--- src/rtl/fifo_flag_ctrl.sv ---
// Controller for the FIFO overflow/underflow sticky-flag monitor: counts flag events,
// issues timed clear pulses to re-arm the monitor, then holds off before watching again.
module fifo_flag_ctrl #(
  parameter int CNT_W   = 16,
  parameter int CLR_W   = 2,
  parameter int HOLDOFF = 4
) (
  input  logic             clk,
  input  logic             reset,
  input  logic             enable,
  input  logic             auto_clear,
  input  logic             host_clear,
  input  logic             wr_overflow,
  input  logic             rd_underflow,
  output logic             wr_clear,
  output logic             rd_clear,
  output logic [CNT_W-1:0] ovf_count,
  output logic [CNT_W-1:0] unf_count,
  output logic             ovf_seen,
  output logic             unf_seen,
  output logic             busy
);

  localparam int CLR_CW = (CLR_W > 1) ? $clog2(CLR_W) : 1;
  localparam int HLD_CW = (HOLDOFF > 1) ? $clog2(HOLDOFF) : 1;
  localparam logic [CNT_W-1:0]  CNT_MAX  = '1;
  localparam logic [CLR_CW-1:0] CLR_LAST = CLR_CW'(CLR_W - 1);
  localparam logic [HLD_CW-1:0] HLD_LAST = HLD_CW'(HOLDOFF - 1);

  typedef enum logic [1:0] {IDLE, CLEAR, HOLD} state_t;

  state_t            state, state_next;
  logic [CLR_CW-1:0] clr_cnt, clr_cnt_next;
  logic [HLD_CW-1:0] hold_cnt, hold_cnt_next;
  logic [1:0]        mask, mask_next;
  logic              armed_ovf, armed_ovf_next;
  logic              armed_unf, armed_unf_next;
  logic              wr_clear_next, rd_clear_next;
  logic [CNT_W-1:0]  ovf_count_next, unf_count_next;
  logic              ovf_seen_next, unf_seen_next;
  logic              ev_o, ev_u;

  always_ff @(posedge clk or posedge reset) begin
    if (reset) begin
      state     <= IDLE;
      clr_cnt   <= '0;
      hold_cnt  <= '0;
      mask      <= 2'b00;
      armed_ovf <= 1'b1;
      armed_unf <= 1'b1;
      wr_clear  <= 1'b0;
      rd_clear  <= 1'b0;
      ovf_count <= '0;
      unf_count <= '0;
      ovf_seen  <= 1'b0;
      unf_seen  <= 1'b0;
    end else begin
      state     <= state_next;
      clr_cnt   <= clr_cnt_next;
      hold_cnt  <= hold_cnt_next;
      mask      <= mask_next;
      armed_ovf <= armed_ovf_next;
      armed_unf <= armed_unf_next;
      wr_clear  <= wr_clear_next;
      rd_clear  <= rd_clear_next;
      ovf_count <= ovf_count_next;
      unf_count <= unf_count_next;
      ovf_seen  <= ovf_seen_next;
      unf_seen  <= unf_seen_next;
    end
  end

  // host_clear overrides everything, including an event arriving on the same edge.
  always_comb begin
    state_next     = state;
    clr_cnt_next   = clr_cnt;
    hold_cnt_next  = hold_cnt;
    mask_next      = mask;
    armed_ovf_next = armed_ovf;
    armed_unf_next = armed_unf;
    wr_clear_next  = wr_clear;
    rd_clear_next  = rd_clear;
    ovf_count_next = ovf_count;
    unf_count_next = unf_count;
    ovf_seen_next  = ovf_seen;
    unf_seen_next  = unf_seen;
    ev_o           = wr_overflow & armed_ovf;
    ev_u           = rd_underflow & armed_unf;

    if (host_clear) begin
      ovf_count_next = '0;
      unf_count_next = '0;
      ovf_seen_next  = 1'b0;
      unf_seen_next  = 1'b0;
      mask_next      = 2'b11;
      wr_clear_next  = 1'b1;
      rd_clear_next  = 1'b1;
      clr_cnt_next   = '0;
      state_next     = CLEAR;
    end else begin
      case (state)
        IDLE: begin
          if (enable) begin
            if (ev_o) begin
              if (ovf_count != CNT_MAX) ovf_count_next = ovf_count + 1'b1;
              ovf_seen_next  = 1'b1;
              armed_ovf_next = 1'b0;
            end
            if (ev_u) begin
              if (unf_count != CNT_MAX) unf_count_next = unf_count + 1'b1;
              unf_seen_next  = 1'b1;
              armed_unf_next = 1'b0;
            end
            if (auto_clear && (ev_o || ev_u)) begin
              mask_next     = {ev_u, ev_o};
              wr_clear_next = ev_o;
              rd_clear_next = ev_u;
              clr_cnt_next  = '0;
              state_next    = CLEAR;
            end
          end
        end
        CLEAR: begin
          if (clr_cnt == CLR_LAST) begin
            wr_clear_next = 1'b0;
            rd_clear_next = 1'b0;
            hold_cnt_next = '0;
            state_next    = HOLD;
          end else begin
            clr_cnt_next = clr_cnt + 1'b1;
          end
        end
        HOLD: begin
          // Only the sides that were cleared get re-armed.
          if (hold_cnt == HLD_LAST) begin
            if (mask[0]) armed_ovf_next = 1'b1;
            if (mask[1]) armed_unf_next = 1'b1;
            mask_next  = 2'b00;
            state_next = IDLE;
          end else begin
            hold_cnt_next = hold_cnt + 1'b1;
          end
        end
        default: state_next = IDLE;
      endcase
    end
  end

  assign busy = (state != IDLE);

endmodule

--- config.mk ---
export PLATFORM = asap7
export DESIGN_NAME = fifo_flag_ctrl
export DESIGN_NICKNAME = d
export VERILOG_FILES = /design/src/rtl/fifo_flag_ctrl.sv
export SDC_FILE = /design/constraint.sdc
export NUM_CORES = 1
export LEC_CHECK = 0
export BUFFER_PORTS_ARGS = -buffer_cell BUFx2_ASAP7_75t_R
export CORE_MARGIN = 1.2
export CORE_UTILIZATION = 25
export CORNER = BC
export DETAILED_ROUTE_END_ITERATION = 7
export GPL_TIMING_DRIVEN = 0
export HOLD_SLACK_MARGIN = 12.0
export PLACE_DENSITY = 0.55
export SETUP_SLACK_MARGIN = 15.0
export SYNTH_ARGS = -nofsm -noshare
export SYNTH_HDL_FRONTEND = slang
export SYNTH_SLANG_ARGS = --single-unit
--- constraint.sdc ---
# times in ps, capacitances in fF
create_clock -name clk -period 460 [get_ports clk]
set_input_delay 69 -clock clk [delete_from_list [all_inputs] [get_ports clk]]
set_output_delay 69 -clock clk [all_outputs]
set_load 2 [all_outputs]
==> summary.md, run 1 <==
| Metric | Value |
|---|---|
| Drt initial violations | `63` |
| Post-DP Area | `49.1 µm²` |
| Critical Path Start Type | `flip-flop` |
| Final Skew | `2.92 ps` |
| Post-route worst setup slack | `222 ps` |
| XOR/XNOR Fraction of Synth Area | `0.783%` |
| Nets | `408` |
| # fillers | `771` |
| Worst skew pair latency | `44 ps` |
| Hold-fix buffers at CTS | `0` |
| Area of the core | `158 µm²` |
| Clock share of power | `32.7%` |
| Post-detailed-route count of antenna-violating nets | `0` |
| Post-synthesis sequential area ratio | `41.6%` |
| Total track usage | `5.15%` |
| Share of layout cells above drive strength 1 | `28.7%` |
| Setup Buffers After CTS | `0` |
| RSZ-0062 raised after global routing | `false` |
| Crit share post-route | `51.7%` |
| Largest family of logic cells by synthesized area | `compound AO/OA/AOI/OAI gates` |
| Mapped Area | `41.0 µm²` |
| Adder and majority gate portion of the synthesized area | `0%` |
| Sequential share of power | `41.4%` |
| Leakage Power | `23.1 nW` |
| Io pins | `44` |
| DRC | `0` |
| Tmin final | `238 ps` |
| Distinct cells, synth | `38` |
| CP endpoint kind | `output pin` |
| Total CTS buffers | `5` |
| Die H | `15.2 µm` |
| Synth Register Bits | `45` |
| Final Cell Area | `49.9 µm²` |
| CTS tree | `built` |
| Avg Synthesized Cell Area | `0.134 µm²` |
| PostCTS Resize Cnt | `0` |
| Setup violations, final | `0` |
| Ys Warns | `1` |
| Comb power frac | `25.8%` |
| DR vias | `3281` |
| Critical Path RT | `391 ps` |
| Slew Limit Fails | `0` |
| Internal | `0.000168 W` |
| Multi-input combinational cell area | `20.4 µm²` |
| Setup TNS | `0 ps` |
| Compound-Gate Fraction of Synth Area | `25.0%` |
| WL per Instance | `1.97 µm` |
| Final WL | `969 µm` |
| Hpwl dp | `745 µm` |
| Final RePlAce weighted congestion | `0.535` |
| Clk sinks | `45` |
| Place WS | `224 ps` |
| Maximum clock frequency | `4.21 GHz` |
| Root buffer cell | `BUFx4` |
| Crit Path Category | `reg -> out` |
| Worst hold path class | `reg -> reg` |
| First-pass GRT wire length | `1500 µm` |
| Sw Share | `36.6%` |
| Max Cap Viol | `0` |
| Largest net degree at the start of global routing | `20` |
| Clock transition at path regs | `19 ps` |
| Vias per cell | `6.66` |
| GRT overflow | `0` |
| Simple-gate area share of the yosys netlist | `24.1%` |
| Die Wd | `15.2 µm` |
| Hold Vio Cnt, Final | `0` |
| # rows | `46` |
| Slew headroom | `65.9%` |
| Port Buffers | `43` |
| Initial Util | `25.9%` |
| N_diodes | `0` |
| P&R area growth vs syn | `21.7%` |
| Status | `finished clean` |
| Drt pass-1 iters | `3` |
| Worst-path maximum fanout | `10` |
| Cells after Synth | `305` |
| Peak supply drop | `1.54 mV` |
| Max Root-Sink Buffers | `2` |
| Slew @ Worst Pin | `109 ps` |
| Full die area | `231 µm²` |
| Reg area | `17.1 µm²` |
| Switching power | `0.0000967 W` |
| R2r setup slk | `226 ps` |
| Vias in the first global route | `2948` |
| H-tree lvl count | `2` |
| Commonest non-fill, non-tap cell in the layout | `BUFx2` |
| Worst Path Arrival | `169 ps` |
| Commonest cells after routing, fill and taps aside | `BUFx2 (52), INVx1 (50), DFFASRHQNx1 (45), TIEHIx1 (45), AO21x1 (28)` |
| PwrDens | `5300 mW/mm²` |
stage by stage:
| step | hold WS, ps | total power (W) | instances | util [%] |
|---|---|---|---|---|
| after global routing | 41.5 | 0.000276 | 493 | 31.5 |
| after floorplan | 37.1 | 0.000165 | 349 | - |
| after detailed placement | 39.2 | 0.000181 | 486 | 31.0 |
| after CTS | 39.9 | 0.000267 | 493 | 31.5 |
| after global placement | 38.5 | 0.000179 | 484 | 30.8 |
| final | 40.4 | 0.000265 | 493 | 31.5 |
cell type report:
type	instances	area share [%]
Multi-Input combinational cell	195	41.0
Sequential cell	45	34.2
Timing Repair Buffer	45	7.10
Tap cell	92	5.38
Inverter	51	4.50
Tie cell	45	3.95
Buffer	13	2.40
Clock buffer	7	1.52
registers in the layout, indices dropped and copies added (netlist names), 2 cells and up:
| name | cells |
|---|---|
| unf_count | 16 |
| ovf_count | 16 |
| mask | 2 |
| state | 2 |
| hold_cnt | 2 |
kinds of logic (layout without fill, tap and decap cells):
group	count (synthesis)	count (layout)
compound gates	91	91
xor+xnor	2	2
buf+inv	64	116
flops	45	45
other cells	1	45
simple gates	102	102
cells in the mapped netlist:
cell type / instances / area share [%]
AND2x2: 7 / 1.5
AND3x1: 8 / 1.7
AND4x1: 7 / 1.7
AND4x2: 2 / 0.57
AND5x1: 4 / 1.1
AO21x1: 28 / 6.0
AO21x2: 1 / 0.25
AO221x1: 1 / 0.36
AO31x2: 2 / 1.1
AO32x1: 5 / 1.4
AO32x2: 1 / 0.32
AOI21x1: 7 / 2.0
BUFx12f: 1 / 0.64
BUFx2: 8 / 1.4
BUFx3: 4 / 0.85
DFFASRHQNx1: 45 / 42
INVx1: 50 / 5.3
INVx2: 1 / 0.14
NAND2x1: 11 / 2.3
NAND2x2: 2 / 0.71
NAND3x1: 1 / 0.39
NOR2x1: 11 / 2.3
NOR3x1: 2 / 0.78
OA211x2: 6 / 1.7
OA21x2: 14 / 3.5
OA22x2: 1 / 0.36
OA31x2: 2 / 1.1
OAI21x1: 18 / 5.1
OAI22x1: 5 / 1.8
OR2x2: 4 / 0.85
OR3x1: 27 / 5.8
OR3x2: 2 / 0.50
OR3x4: 2 / 0.64
OR4x1: 8 / 2.0
OR4x2: 1 / 0.28
OR5x1: 3 / 0.85
TIEHIx1: 1 / 0.11
XNOR2x2: 2 / 0.78
critical path, cell delays in order, from the launching register on:
cell         delay, ps
DFFASRHQNx1         51
BUFx3               26
NAND2x1             25
BUFx2               22
path summary, 6_finish.rpt:
| path | from | end | cells past startpoint |
|---|---|---|---|
| setup / recovery | state[0] | busy | 3 |
| hold / removal | ovf_seen | ovf_seen | 1 |
| setup reg to reg | ovf_count[0] | ovf_count[12] | 6 |
| hold reg to reg | ovf_seen | ovf_seen | 1 |
| max in group asynchronous | reset | ovf_count[11] | 4 |
| min in group asynchronous | reset | unf_count[3] | 2 |
power groups by stage:
stage / logic [W] / clock network (W) / registers, W
after global routing: 0.0000719 / 0.0000937 / 0.000110
after detailed placement: 0.0000687 / 0 / 0.000112
after CTS: 0.0000687 / 0.0000889 / 0.000110
final: 0.0000684 / 0.0000866 / 0.000110
after floorplan: 0.0000536 / 0 / 0.000112
after global placement: 0.0000667 / 0 / 0.000112
routing by layer:
metal  wire (µm)  GRT usage (%)
M5            34           1.55
M7             0              0
M4            85           1.92
M3           471           10.4
M6             0              0
M2           378           11.2
Note: power is estimated with default switching activity, not from simulation.
==> run 2, diff against run 1 <==
clock period = 240 ps   (was 460 ps; I/O delays follow)
==> summary.md, run 2 (same netlist as run 1, synthesis figures left out) <==
| Metric | Value |
|---|---|
| Worst-path maximum fanout | `10 (unchanged)` |
| Total track usage | `5.17% (+0.021 points)` |
| Die H | `15.2 µm (unchanged)` |
| Crit path buf inv count | `1 (-1)` |
| Vias per cell | `6.60 (-0.82%)` |
| Worst hold path class | `in -> async` |
| PwrDens | `10100 mW/mm² (+91%)` |
| Biggest regs | `ovf_count x16, unf_count x16` |
| DRC | `0 (unchanged)` |
| R2r setup slk | `19 ps (-208 ps)` |
| Tmin final | `221 ps` |
| Slew Limit Fails | `0 (unchanged)` |
| Clock transition at path regs | `19 ps (about the same)` |
| Initial Util | `25.9% (unchanged)` |
| Share of layout cells above drive strength 1 | `29.6% (+0.88 points)` |
| Crit share post-route | `92.2%` |
| CP top delay family | `simple AND/OR/NAND/NOR gates` |
| Max Cap Viol | `0 (unchanged)` |
| Final RePlAce weighted congestion | `0.535 (unchanged)` |
| Critical Path Start Type | `flip-flop` |
| Peak supply drop | `2.95 mV (+91%)` |
| Full die area | `231 µm² (unchanged)` |
| First-pass GRT wire length | `1510 µm (+0.73%)` |
| Critical Path, Cell by Cell | `OR3x1 -> OR4x1 -> BUFx3 -> OR3x1 -> OR3x1 -> AOI21x1` |
| N_diodes | `0 (unchanged)` |
| Leakage Power | `23.7 nW (+2.6%)` |
| Clk sinks | `45 (unchanged)` |
| Critical Path RT | `271 ps (-120 ps)` |
| CTS tree | `built` |
| Slowest CP cell | `DFFASRHQNx1` |
| Root buffer cell | `BUFx4` |
| Final WL | `976 µm (+0.72%)` |
| DR vias | `3287 (+0.18%)` |
| Port Buffers | `43 (unchanged)` |
| RSZ-0062 raised after global routing | `false` |
| Largest stage delay, worst path | `54 ps (+2 ps)` |
| Slew @ Worst Pin | `109 ps (+0.0639 ps)` |
| Area of the core | `158 µm² (unchanged)` |
| Commonest non-fill, non-tap cell in the layout | `BUFx2` |
| Worst skew pair latency | `44 ps (about the same)` |
| Maximum clock frequency | `4.52 GHz` |
| Final Skew | `3.01 ps (+0.0849 ps)` |
| Hold Vio Cnt, Final | `0 (unchanged)` |
| Die Wd | `15.2 µm (unchanged)` |
| Worst Path Arrival | `252 ps (+84 ps)` |
| Nets | `413 (+1.2%)` |
| Drt pass-1 iters | `4 (+1)` |
| GRT overflow | `0 (unchanged)` |
| WL per Instance | `1.96 µm (-0.29%)` |
| Post-DP Area | `49.1 µm² (unchanged)` |
| Vias in the first global route | `2963 (+0.51%)` |
| Status | `finished clean` |
| Drt initial violations | `57 (-9.5%)` |
| Crit Path Category | `reg -> reg` |
| Largest net degree at the start of global routing | `20 (unchanged)` |
| Io pins | `44 (unchanged)` |
| Setup TNS | `0 ps (unchanged)` |
| Max Root-Sink Buffers | `2 (unchanged)` |
| Commonest cells after routing, fill and taps aside | `BUFx2 (52), INVx1 (50), DFFASRHQNx1 (45), TIEHIx1 (45), AO21x1 (28)` |
| Final Cell Area | `50.3 µm² (+0.88%)` |
| Slew headroom | `65.8% (about the same)` |
| CP endpoint kind | `flip-flop` |
| Hpwl dp | `745 µm (unchanged)` |
| Setup violations, final | `0 (unchanged)` |
| P&R area growth vs syn | `22.8%` |
| # rows | `46 (unchanged)` |
| Post-detailed-route count of antenna-violating nets | `0 (unchanged)` |
| H-tree lvl count | `2 (unchanged)` |
| Total CTS buffers | `5 (unchanged)` |
| Hold-fix buffers at CTS | `0 (unchanged)` |
| WHS | `13.9 ps (-26.5 ps)` |
| Most used cell, CP | `OR3x1` |
==> run 2: cell count changes in the layout (fill, tap and decap cells not counted), sizes merged <==
cell,delta
BUF,+5
==> run 2: final timing paths <==
path | startpoint | to | cells past startpoint
min | reset | unf_count[3] | 2
max in group asynchronous | reset | ovf_count[11] | 4
max reg2reg | unf_count[2] | unf_count[15] | 6
max | unf_count[2] | unf_count[15] | 6
min reg2reg | ovf_seen | ovf_seen | 1
min in group clk | wr_overflow | ovf_seen | 3
==> run 2: repair_timing <==
item                       in CTS  in global routing
resized for setup               0                  0
setup buffers                   4                  1
setup endpoints to repair       6                  4
pin swaps                       1                  0
==> run 2: routing by layer <==
metal / wire length (µm) / GRT usage (%) / part of all wire (%)
M2: 380 / 11.3 / 39
M6: 0 / 0 / 0
M7: 0 / 0 / 0
M5: 32 / 1.55 / 3.3
M4: 84 / 1.95 / 8.6
M3: 479 / 10.4 / 49
==> run 2: layout make-up <==
class | instances | area (µm²)
buffer | 13 | 1.20
clock buffer | 7 | 0.758
fill | 779 | 108
inverter | 51 | 2.25
multi-input combinational | 195 | 20.4
sequential | 45 | 17.1
tap | 92 | 2.68
tie | 45 | 1.97
timing repair buffer | 50 | 3.98
==> run 2: stage by stage <==
stage          std cells  setup WS, ps  util, %  total power, W
6_report             498          18.7     31.8        0.000510
5_1_grt              498          14.3     31.8        0.000532
4_1_cts              497          16.5     31.7        0.000515
3_5_place_dp         486          13.1     31.0        0.000347
3_3_place_gp         484          11.2     30.8        0.000343
2_1_floorplan        349          24.6        -        0.000317
==> run 2: power by group <==
part           total [W]  internal, W  switching (W)
Clock           0.000165    0.0000743      0.0000912
Sequential      0.000207     0.000194      0.0000131
Combinational   0.000137    0.0000559      0.0000812
Total           0.000510     0.000324       0.000185
==> run 3, diff against run 2 <==
CORE_MARGIN = default   (was 1.2)
==> summary.md, run 3 (same netlist as run 1, synthesis figures left out) <==
| Metric | Value |
|---|---|
| Clk sinks | `45 (unchanged)` |
| Die H | `14.8 µm (-2.6%)` |
| DRC | `0 (unchanged)` |
| Peak supply drop | `2.51 mV (-15%)` |
| Most used cell, CP | `OR3x1` |
| Status | `finished clean` |
| Root buffer cell | `BUFx4` |
| CP endpoint | `unf_count[15]` |
| H-tree lvl count | `2 (unchanged)` |
| Worst hold path class | `in -> reg` |
| PwrDens | `10100 mW/mm² (-0.29%)` |
| Critical path depth | `6 (unchanged)` |
| Crit Path Category | `reg -> reg` |
| Slew Limit Fails | `0 (unchanged)` |
| DR vias | `3272 (-0.46%)` |
| Clock transition at path regs | `22 ps (+3 ps)` |
| Post-detailed-route count of antenna-violating nets | `0 (unchanged)` |
| Hold path startpoint | `wr_overflow` |
| Total CTS buffers | `5 (unchanged)` |
| Area of the core | `162 µm² (+2.2%)` |
| Hold Vio Cnt, Final | `0 (unchanged)` |
| Largest stage delay, worst path | `52 ps (about the same)` |
| Multi-input combinational cell area | `20.4 µm² (unchanged)` |
| First-pass GRT wire length | `1530 µm (+0.93%)` |
| Setup TNS | `0 ps (unchanged)` |
| Critical Path, Cell by Cell | `OR3x1 -> OR4x1 -> BUFx3 -> OR3x1 -> OR3x1 -> AOI21x1` |
| Nets | `417 (+0.97%)` |
| Slew @ Worst Pin | `92.5 ps (-16.8 ps)` |
| R2R cell count | `6 (unchanged)` |
| Initial Util | `25.3% (-0.55 points)` |
| Vias per cell | `6.48 (-1.8%)` |
| Share of layout cells above drive strength 1 | `30.4% (+0.86 points)` |
| Maximum clock frequency | `4.56 GHz (+0.81%)` |
| Drt pass-1 iters | `4 (unchanged)` |
| Commonest non-fill, non-tap cell in the layout | `BUFx2` |
| PostCTS Resize Cnt | `0 (unchanged)` |
| Fin cells | `505 (+1.4%)` |
| WHS Path Cells | `3` |
| # rows | `47 (+2.2%)` |
| Worst Path Arrival | `253 ps (about the same)` |
| Worst Setup SP | `unf_count[2]` |
| Full die area | `219 µm² (-5.2%)` |
| CTS tree | `built` |
| Place WS | `12.3 ps (-0.751 ps)` |
| Total power draw | `0.000514 W (+0.69%)` |
| # fillers | `794 (+1.9%)` |
| Largest net degree at the start of global routing | `19 (-5.0%)` |
| Die Wd | `14.8 µm (-2.6%)` |
| Max Root-Sink Buffers | `2 (unchanged)` |
| R2r setup slk | `20 ps (+2 ps)` |
| Leakage Power | `24.3 nW (+2.4%)` |
| P&R area growth vs syn | `24.0%` |
| Slowest CP cell | `DFFASRHQNx1` |
| Post-route worst setup slack | `20.5 ps (+1.79 ps)` |
| Final WL | `978 µm (+0.20%)` |
| Biggest regs | `ovf_count x16, unf_count x16` |
| Io pins | `44 (unchanged)` |
| Reg-to-reg endpoint | `unf_count[15]` |
| Drt initial violations | `63 (+11%)` |
| CP endpoint kind | `flip-flop` |
| GRT overflow | `0 (unchanged)` |
| R2r startpoint | `unf_count[2]` |
| N_diodes | `0 (unchanged)` |
| Critical Path RT | `273 ps (+2 ps)` |
| Total track usage | `5.60% (+0.43 points)` |
| Hpwl dp | `743 µm (-0.27%)` |
| CP top delay family | `simple AND/OR/NAND/NOR gates` |
| Tmin final | `220 ps (-1.79 ps)` |
| Worst skew pair latency | `45 ps (about the same)` |
| DP Cell Count | `488 (+0.41%)` |
| Crit path buf inv count | `1 (unchanged)` |
| Vias in the first global route | `3021 (+2.0%)` |
| Critical Path Start Type | `flip-flop` |
| Setup violations, final | `0 (unchanged)` |
| Commonest cells after routing, fill and taps aside | `BUFx2 (52), INVx1 (50), DFFASRHQNx1 (45), TIEHIx1 (45), AO21x1 (28)` |
| Final Skew | `2.70 ps (-0.307 ps)` |
| Worst-path maximum fanout | `10 (unchanged)` |
| Crit share post-route | `91.5% (-0.74 points)` |
| WL per Instance | `1.94 µm (-1.2%)` |
| Max Cap Viol | `0 (unchanged)` |
| Slew headroom | `71.1% (+5.3 points)` |
| Reg area | `17.1 µm² (unchanged)` |
| Final RePlAce weighted congestion | `0.527 (-1.6%)` |
| Port Buffers | `43 (unchanged)` |
| RSZ-0062 raised after global routing | `false` |
[run 3: changes by cell type in the layout (fill, tap and decap cells not counted)]
cell / previous run / this run
BUFx8: 1 / 0
BUFx3: 9 / 12
INVx3: 0 / 1
INVx4: 0 / 1
BUFx12: 0 / 1
INVx5: 0 / 1
BUFx6f: 1 / 0
[run 3: repair_timing]
| item | 4_1_cts | 5_1_grt |
|---|---|---|
| hold buffers | 1 | 0 |
| endpoints found under the hold margin | 13 | 0 |
| setup buffers | 5 | 3 |
| pin swaps | 0 | 1 |
| setup endpoints to repair | 7 | 4 |
[run 3: report_power, final]
group          switching [W]  internal [W]  leakage (nW)
registers          0.0000121      0.000194          4.66
clock network       0.000108     0.0000588         0.576
logic              0.0000830     0.0000581          19.0
total               0.000203      0.000311          24.3
[run 3: worst min-delay path, stage by stage]
cell	delay, ps
BUFx2	13
AO31x2	20
OAI21x1	8
[run 3: metrics by stage]
stage / instance area, µm² / hold WS [ps] / utilization [%]
finish: 50.8 / 18.4 / 31.4
global route: 50.8 / 18.1 / 31.4
CTS: 50.6 / 17.3 / 31.3
detailed placement: 49.3 / 39.0 / 30.5
global placement: 48.8 / 38.4 / 30.2
floorplan: 42.9 / 37.1 / -
[run 3: worst min path at each step]
stage                     to  slack, ps
finish              ovf_seen         18
global route        ovf_seen         18
CTS                 ovf_seen         17
detailed placement  ovf_seen         39
global placement    ovf_seen         38
floorplan           ovf_seen         37
[run 3: area by class of cell]
cell class | count | share of cell area, %
plain buffers | 13 | 2.35
clock buffers | 5 | 1.00
clock inverters | 3 | 0.516
inverters | 51 | 4.42
multi-input cells | 195 | 40.2
flip-flops and latches | 45 | 33.6
well taps | 94 | 5.39
tie cells | 45 | 3.87
repair buffers | 54 | 8.66
[run 3: metal layers]
| layer | vias to the layer above | part of all wire (%) | global-route usage (%) | wire (µm) |
|---|---|---|---|---|
| M5 | 0 | 3.3 | 1.77 | 32 |
| M4 | 33 | 8.1 | 1.99 | 79 |
| M1 | 1234 | - | - | - |
| M3 | 157 | 47 | 10.7 | 460 |
| M7 | - | 0 | 0 | 0 |
| M6 | 0 | 0 | 0 | 0 |
| M2 | 1848 | 41 | 13.0 | 405 |
